[config.mk]
export PLATFORM = ihp-sg13g2
export DESIGN_NAME = sobel_edge_filter
export DESIGN_NICKNAME = d
export VERILOG_FILES = /design/src/rtl/sobel_edge_filter.sv
export SDC_FILE = /design/constraint.sdc
export NUM_CORES = 1
export LEC_CHECK = 0
export ABC_AREA = 1
export BUFFER_PORTS_ARGS = -buffer_cell sg13g2_buf_1
export CORE_MARGIN = 25
export CORE_UTILIZATION = 55
export CTS_CLUSTER_DIAMETER = 40
export DETAILED_ROUTE_END_ITERATION = 8
export HOLD_SLACK_MARGIN = 0.12
export PLACE_DENSITY = 0.77
export SETUP_SLACK_MARGIN = 0.1
export SYNTH_ARGS = -nofsm -noshare
export SYNTH_HDL_FRONTEND = slang
export SYNTH_SLANG_ARGS = --single-unit
[constraint.sdc]
create_clock -name I_CLK -period 4.69 [get_ports I_CLK]
set_clock_uncertainty 0.15 [all_clocks]
set_input_delay 0.2345 -clock I_CLK [delete_from_list [all_inputs] [get_ports I_CLK]]
set_output_delay 0.2345 -clock I_CLK [all_outputs]
set_load 0.1 [all_outputs]
[src/rtl/sobel_edge_filter.sv]
// sobel_edge_filter
// Three-stage Sobel edge-magnitude pipeline. It takes the 8-neighbour matrix
// from the 3x3 frame buffer and outputs |Gx| + |Gy| with the row/column tag.
// The result is saturated to P_PIXEL_DEPTH bits.
// I_ENABLE=0 freezes every stage. I_RESET is synchronous, active-high, and
// flushes the whole pipeline.
// Optional build macro SOBEL_THRESHOLD_EN: the output stage emits a binary
// pixel instead (all ones when the unsaturated magnitude >= P_THRESHOLD).
module sobel_edge_filter #(
    parameter int P_COLUMNS             = 640,
    parameter int P_ROWS                = 4,
    parameter int P_PIXEL_DEPTH         = 8,
    parameter int P_THRESHOLD           = 128,
    parameter int P_COLUMNS_BITS        = $clog2(P_COLUMNS),
    parameter int P_ROWS_BITS           = $clog2(P_ROWS),
    parameter int P_I_PIXEL_MATRIX_BITS = P_PIXEL_DEPTH * 8
) (
    input  logic                             I_CLK,
    input  logic                             I_RESET,
    input  logic                             I_ENABLE,
    input  logic                             I_VALID,
    input  logic [P_I_PIXEL_MATRIX_BITS-1:0] I_PIXEL_MATRIX,
    input  logic [P_COLUMNS_BITS-1:0]        I_COLUMN,
    input  logic [P_ROWS_BITS-1:0]           I_ROW,
    output logic                             O_VALID,
    output logic [P_PIXEL_DEPTH-1:0]         O_PIXEL,
    output logic [P_COLUMNS_BITS-1:0]        O_COLUMN,
    output logic [P_ROWS_BITS-1:0]           O_ROW
);

    localparam int D       = P_PIXEL_DEPTH;
    localparam int SUM_W   = D + 2;   // one kernel half: up to 4*(2^D-1)
    localparam int DIFF_W  = D + 3;   // signed difference of two halves
    localparam int MAG_W   = D + 3;   // |Gx| + |Gy|
    localparam int PIX_MAX = (2 ** D) - 1;

    // Absolute value of a kernel difference; the result always fits SUM_W bits.
    function automatic logic [SUM_W-1:0] abs_diff(input logic signed [DIFF_W-1:0] d);
        logic signed [DIFF_W-1:0] a;
        a = (d < 0) ? -d : d;
        return SUM_W'(a);
    endfunction

    // Clamp the magnitude to the pixel range instead of letting it wrap.
    function automatic logic [D-1:0] saturate(input logic [MAG_W-1:0] m);
        if (m > MAG_W'(PIX_MAX))
            return {D{1'b1}};
        else
            return D'(m);
    endfunction

    // Binary edge decision on the unsaturated magnitude.
    function automatic logic [D-1:0] binarise(input logic [MAG_W-1:0] m);
        return (m >= MAG_W'(P_THRESHOLD)) ? {D{1'b1}} : {D{1'b0}};
    endfunction

    // Neighbour pixels, MSB-first packing, centre excluded.
    logic [D-1:0] tl, t, tr, ml, mr, bl, b, br;
    assign tl = I_PIXEL_MATRIX[8*D-1 -: D];
    assign t  = I_PIXEL_MATRIX[7*D-1 -: D];
    assign tr = I_PIXEL_MATRIX[6*D-1 -: D];
    assign ml = I_PIXEL_MATRIX[5*D-1 -: D];
    assign mr = I_PIXEL_MATRIX[4*D-1 -: D];
    assign bl = I_PIXEL_MATRIX[3*D-1 -: D];
    assign b  = I_PIXEL_MATRIX[2*D-1 -: D];
    assign br = I_PIXEL_MATRIX[1*D-1 -: D];

    logic [SUM_W-1:0] gx_pos, gx_neg, gy_pos, gy_neg;

    // Kernel halves: weights 1-2-1 on each side of the centre.
    always_comb begin
        gx_pos = SUM_W'(tr) + (SUM_W'(mr) << 1) + SUM_W'(br);
        gx_neg = SUM_W'(tl) + (SUM_W'(ml) << 1) + SUM_W'(bl);
        gy_pos = SUM_W'(bl) + (SUM_W'(b)  << 1) + SUM_W'(br);
        gy_neg = SUM_W'(tl) + (SUM_W'(t)  << 1) + SUM_W'(tr);
    end

    // ---- stage 1 boundary: partial sums, valid and tags ----
    logic [SUM_W-1:0]          gx_pos_p0, gx_neg_p0, gy_pos_p0, gy_neg_p0;
    logic                      vld_p0;
    logic [P_COLUMNS_BITS-1:0] col_p0;
    logic [P_ROWS_BITS-1:0]    row_p0;

    // Stage 1 register: capture partial sums while the pipeline advances.
    always_ff @(posedge I_CLK) begin
        if (I_RESET) begin
            vld_p0    <= 1'b0;
            gx_pos_p0 <= '0;
            gx_neg_p0 <= '0;
            gy_pos_p0 <= '0;
            gy_neg_p0 <= '0;
            col_p0    <= '0;
            row_p0    <= '0;
        end else if (I_ENABLE) begin
            vld_p0    <= I_VALID;
            gx_pos_p0 <= gx_pos;
            gx_neg_p0 <= gx_neg;
            gy_pos_p0 <= gy_pos;
            gy_neg_p0 <= gy_neg;
            col_p0    <= I_COLUMN;
            row_p0    <= I_ROW;
        end
    end

    logic signed [DIFF_W-1:0] gx_diff, gy_diff;

    // Signed kernel differences; one spare bit keeps the sign.
    always_comb begin
        gx_diff = $signed({1'b0, gx_pos_p0}) - $signed({1'b0, gx_neg_p0});
        gy_diff = $signed({1'b0, gy_pos_p0}) - $signed({1'b0, gy_neg_p0});
    end

    // ---- stage 2 boundary: absolute gradients ----
    logic [SUM_W-1:0]          gx_abs_p1, gy_abs_p1;
    logic                      vld_p1;
    logic [P_COLUMNS_BITS-1:0] col_p1;
    logic [P_ROWS_BITS-1:0]    row_p1;

    // Stage 2 register: |Gx| and |Gy| with the matching valid and tags.
    always_ff @(posedge I_CLK) begin
        if (I_RESET) begin
            vld_p1    <= 1'b0;
            gx_abs_p1 <= '0;
            gy_abs_p1 <= '0;
            col_p1    <= '0;
            row_p1    <= '0;
        end else if (I_ENABLE) begin
            vld_p1    <= vld_p0;
            gx_abs_p1 <= abs_diff(gx_diff);
            gy_abs_p1 <= abs_diff(gy_diff);
            col_p1    <= col_p0;
            row_p1    <= row_p0;
        end
    end

    logic [MAG_W-1:0] mag;
    logic [D-1:0]     pix_next;

    // Edge magnitude and the selected output mapping.
    always_comb begin
        mag = MAG_W'(gx_abs_p1) + MAG_W'(gy_abs_p1);
`ifdef SOBEL_THRESHOLD_EN
        pix_next = binarise(mag);
`else
        pix_next = saturate(mag);
`endif
    end

    // ---- stage 3 boundary: output register ----
    logic                      vld_p2;
    logic [D-1:0]              pix_p2;
    logic [P_COLUMNS_BITS-1:0] col_p2;
    logic [P_ROWS_BITS-1:0]    row_p2;

    // Output register: holds the last result while frozen.
    always_ff @(posedge I_CLK) begin
        if (I_RESET) begin
            vld_p2 <= 1'b0;
            pix_p2 <= '0;
            col_p2 <= '0;
            row_p2 <= '0;
        end else if (I_ENABLE) begin
            vld_p2 <= vld_p1;
            pix_p2 <= pix_next;
            col_p2 <= col_p1;
            row_p2 <= row_p1;
        end
    end

    assign O_VALID  = vld_p2;
    assign O_PIXEL  = pix_p2;
    assign O_COLUMN = col_p2;
    assign O_ROW    = row_p2;

endmodule
==> impl_summary.txt <==
----------------------------------------------------
[Synth]
  FF+latch count, synth ... 107
  Synth Area per Inst ... 13.9 um^2
  Cell Area, Synth ... 0.0136 mm^2
  Number of distinct standard cells referenced by the synthesized netlist ... 31
  Number of warnings issued by yosys ... 1
  Sequential-to-total area share from yosys stat ... 38.6%
  Cell count after synthesis ... 974
  Most used DFF post-synth ... sg13g2_dfrbpq_1

[Finish]
  Synth-to-layout area growth ... 18.7%
  Total Nets Final ... 1313
  Non-filler instance count after layout ... 1236
  Filler cell count in the final layout ... 1272
  Cell area after layout ... 0.0161 mm^2
  Layout Utilization ... 66.5%
  Fraction of layout cells with a size suffix above 1 ... 7.61%
  Number of diodes added for antenna fixing ... 0

[Die]
  Placement Rows ... 41
  Horiz. Die Dim ... 207 um
  Die Ht ... 207 um
  Top-Level Pins ... 101
  Initial standard-cell utilization of the core ... 56.0%
  Total number of tap cells ... 0
  Die outline area ... 0.0429 mm^2
  Core footprint ... 0.0243 mm^2

[Route]
  Via/cell ratio ... 5.14
  Detailed router's first-iteration violation count ... 236
  Final WL ... 22.6 mm
  DRT Pass-1 Iters ... 4
  Number of design rule violations left after detail routing ... 0
  Post-route antenna net violation count ... 0
  Total vias in the final route ... 6357
  Routed wire length per instance ... 18.3 um

[Place]
  DP Wirelength ... 18.4 mm
  Instance count after placement with tap cells included ... 1189
  Total cell area at the placement stage ... 0.0149 mm^2
  Post-placement setup slack ... 2830 ps
  RD Place Congestion ... 0.557
  Number of buffer cells added on primary ports ... 100

[STA]
  Worst setup slack after layout ... 2860 ps
  Slew Limit Headroom ... 82.6%
  Transition at the pin with the smallest max-transition slack ... 436 ps
  Accumulated negative setup slack ... 0 ps
  Final setup violation count ... 0
  Hold violation total from the final report ... 0
  Pins Over Slew Limit ... 0
  Fin Hold WS ... 138 ps
  Unrepaired setup endpoints after global routing ... false
  Time the final worst path needs with I/O delays and setup ... 1830 ps
  Fin crit share ... 39.0%
  Pins over their fanout limit ... 1
  Highest achievable clock rate ... 0.547 GHz

[Hold path]
  Start point of the worst hold path ... col_p1[3]
  Worst hold path type ... reg -> reg

[Setup path]
  Category of the critical setup timing path ... reg -> reg
  Critical Path AT ... 1840 ps
  Startpoint of the worst-slack reg-to-reg timing path ... gy_neg_p0[2]
  CP endpoint kind ... flip-flop
  Top Family by Delay on Critical Path ... simple AND/OR/NAND/NOR gates
  Crit Path Max Fanout ... 7
  Library cell contributing the largest single delay on the critical path ... sg13g2_dfrbpq_1
  Data required time of the critical path ... 4700 ps
  Worst setup path startpoint ... gy_neg_p0[2]
  Element type at the critical path start ... flip-flop
  Stage delay of the slowest cell on the critical path ... 230 ps
  Count of buffering cells on the critical path with inverters included ... 0
  CP Cell Sequence ... xor2_1 -> nor2_2 -> nand2b_2 -> nand2_2 -> nand2_2 -> nand3_1 -> nand3_1 -> nand2_2 -> nand3_1 -> nand2_1 -> o21ai_1 -> nand2_1 -> xnor2_1 -> a21oi_1

[Power and ir drop]
  Leakage ... 594 nW
  Design Power ... 2.94 mW
  Pwr Density ... 182 mW/mm^2
  Maximum vdd ir drop ... 0.00290 V

[Global route]
  Antenna violations before repair ... 0
  Vias in the first global route ... 6591
  Largest net degree at the start of global routing ... 17
  Total Routing Usage GR ... 7.23%
  GRT Residual Overflow ... 0
  Global-route wire length before repair ... 37.0 mm

[Outcome]
  Result of the run ... finished, violations left
  Violations in the final reports ... fanout limit

[Job]
  Maximum capacitance violations ... 0

[Clock tree]
  TritonCTS Buffers ... 17
  Clock tree sinks ... 107
  Clock latency on the worst-skew pair ... 300 ps
  Clock tree from TritonCTS ... done
  Root buffer cell ... sg13g2_buf_8
  Maximum level of the CTS H-tree ... 4
  Maximum buffer depth of the clock tree ... 2
  Clock input transition at the sequential cells of the worst setup and hold paths ... 30 ps

----------------------------------------------------
==> final cells by class <==
type / instances / area, um^2 / area share, %
Tie cell: 107 / 777 / 4.82
Timing Repair Buffer: 173 / 1480 / 9.19
Sequential cell: 107 / 5240 / 32.5
Clock buffer: 17 / 749 / 4.65
Clock inverter: 5 / 27.2 / 0.169
Inverter: 105 / 590 / 3.66
Multi-Input combinational cell: 722 / 7260 / 45.0
==> where the power goes <==
group	internal [mW]	switching, mW
clock network	0.513	0.253
logic	0.311	0.446
registers	1.37	0.0497
==> per-layer routing <==
layer   share of wire [%]  wire length (um)  up-vias  GRT usage, %
Metal4                1.4               311        0             0
Metal3                 45             10100       63          11.7
Metal5                  0                 0        -             0
Metal2                 54             12200     2663          17.8
Metal1                  -                 -     3631             -
==> worst min-delay path: cells and delay by family, from the launching register on <==
family	cells	cell delay [ps]
buf+inv	1	30
flops	1	170
compound gates	1	50
==> sequential cells by signal, summed over array words and instances, names as in the netlist, 2 cells and up <==
name / cells
O_PIXEL: 8
O_ROW: 2
gy_pos_p0: 10
gx_abs_p1: 10
gx_neg_p0: 10
row_p0: 2
gy_abs_p1: 10
col_p1: 10
gy_neg_p0: 10
row_p1: 2
gx_pos_p0: 10
O_COLUMN: 10
col_p0: 10
==> worst paths after layout <==
path	endpoint	slack (ps)	cells after the start
worst max-delay path	gy_abs_p1[6]	2860	14
worst min-delay path	O_COLUMN[3]	140	2
worst max register to register	gy_abs_p1[6]	2860	14
worst min register to register	O_COLUMN[3]	140	2
==> cells by family after synthesis <==
logic type,count (synthesis),synth area share [%]
other,1,0.0534
flip-flops,107,38.6
XOR/XNOR,147,15.7
AO/OA/AOI/OAI,271,18.4
AND/OR/NAND/NOR,304,19.4
buffers and inverters,144,7.92
==> cells in the final DEF (no fill, tap or decap), types with 41 or more instances in the layout <==
master,instances
sg13g2_buf_1,148
sg13g2_o21ai_1,142
sg13g2_a21oi_1,119
sg13g2_nand2_1,118
sg13g2_dfrbpq_1,107
sg13g2_tiehi,107
sg13g2_inv_1,106
sg13g2_xnor2_1,98
sg13g2_nand2_2,56
sg13g2_xor2_1,49
sg13g2_nor2_1,41
==> timing repair <==
| action | CTS | global route |
|---|---|---|
| endpoints found under the setup margin | 0 | 0 |
| setup buffers | 0 | 0 |
| resized for setup | 0 | 0 |
| hold buffers | 25 | 0 |
| hold endpoints to repair | 29 | 0 |
==> synth_stat cells (10+ instances only) <==
master	number	share of area, %
sg13g2_xnor2_1	98	10
sg13g2_nand3_1	21	1.4
sg13g2_nand2_1	118	6.3
sg13g2_a21oi_1	119	7.9
sg13g2_nor2b_1	16	1.1
sg13g2_nand2_2	56	4.5
sg13g2_nand2b_1	25	1.7
sg13g2_buf_1	27	1.4
sg13g2_xor2_1	49	5.2
sg13g2_o21ai_1	142	9.5
sg13g2_buf_8	10	1.7
sg13g2_inv_1	101	4.0
sg13g2_dfrbpq_1	107	39
sg13g2_nor2_1	41	2.2
(Power assumes the default switching activity.)
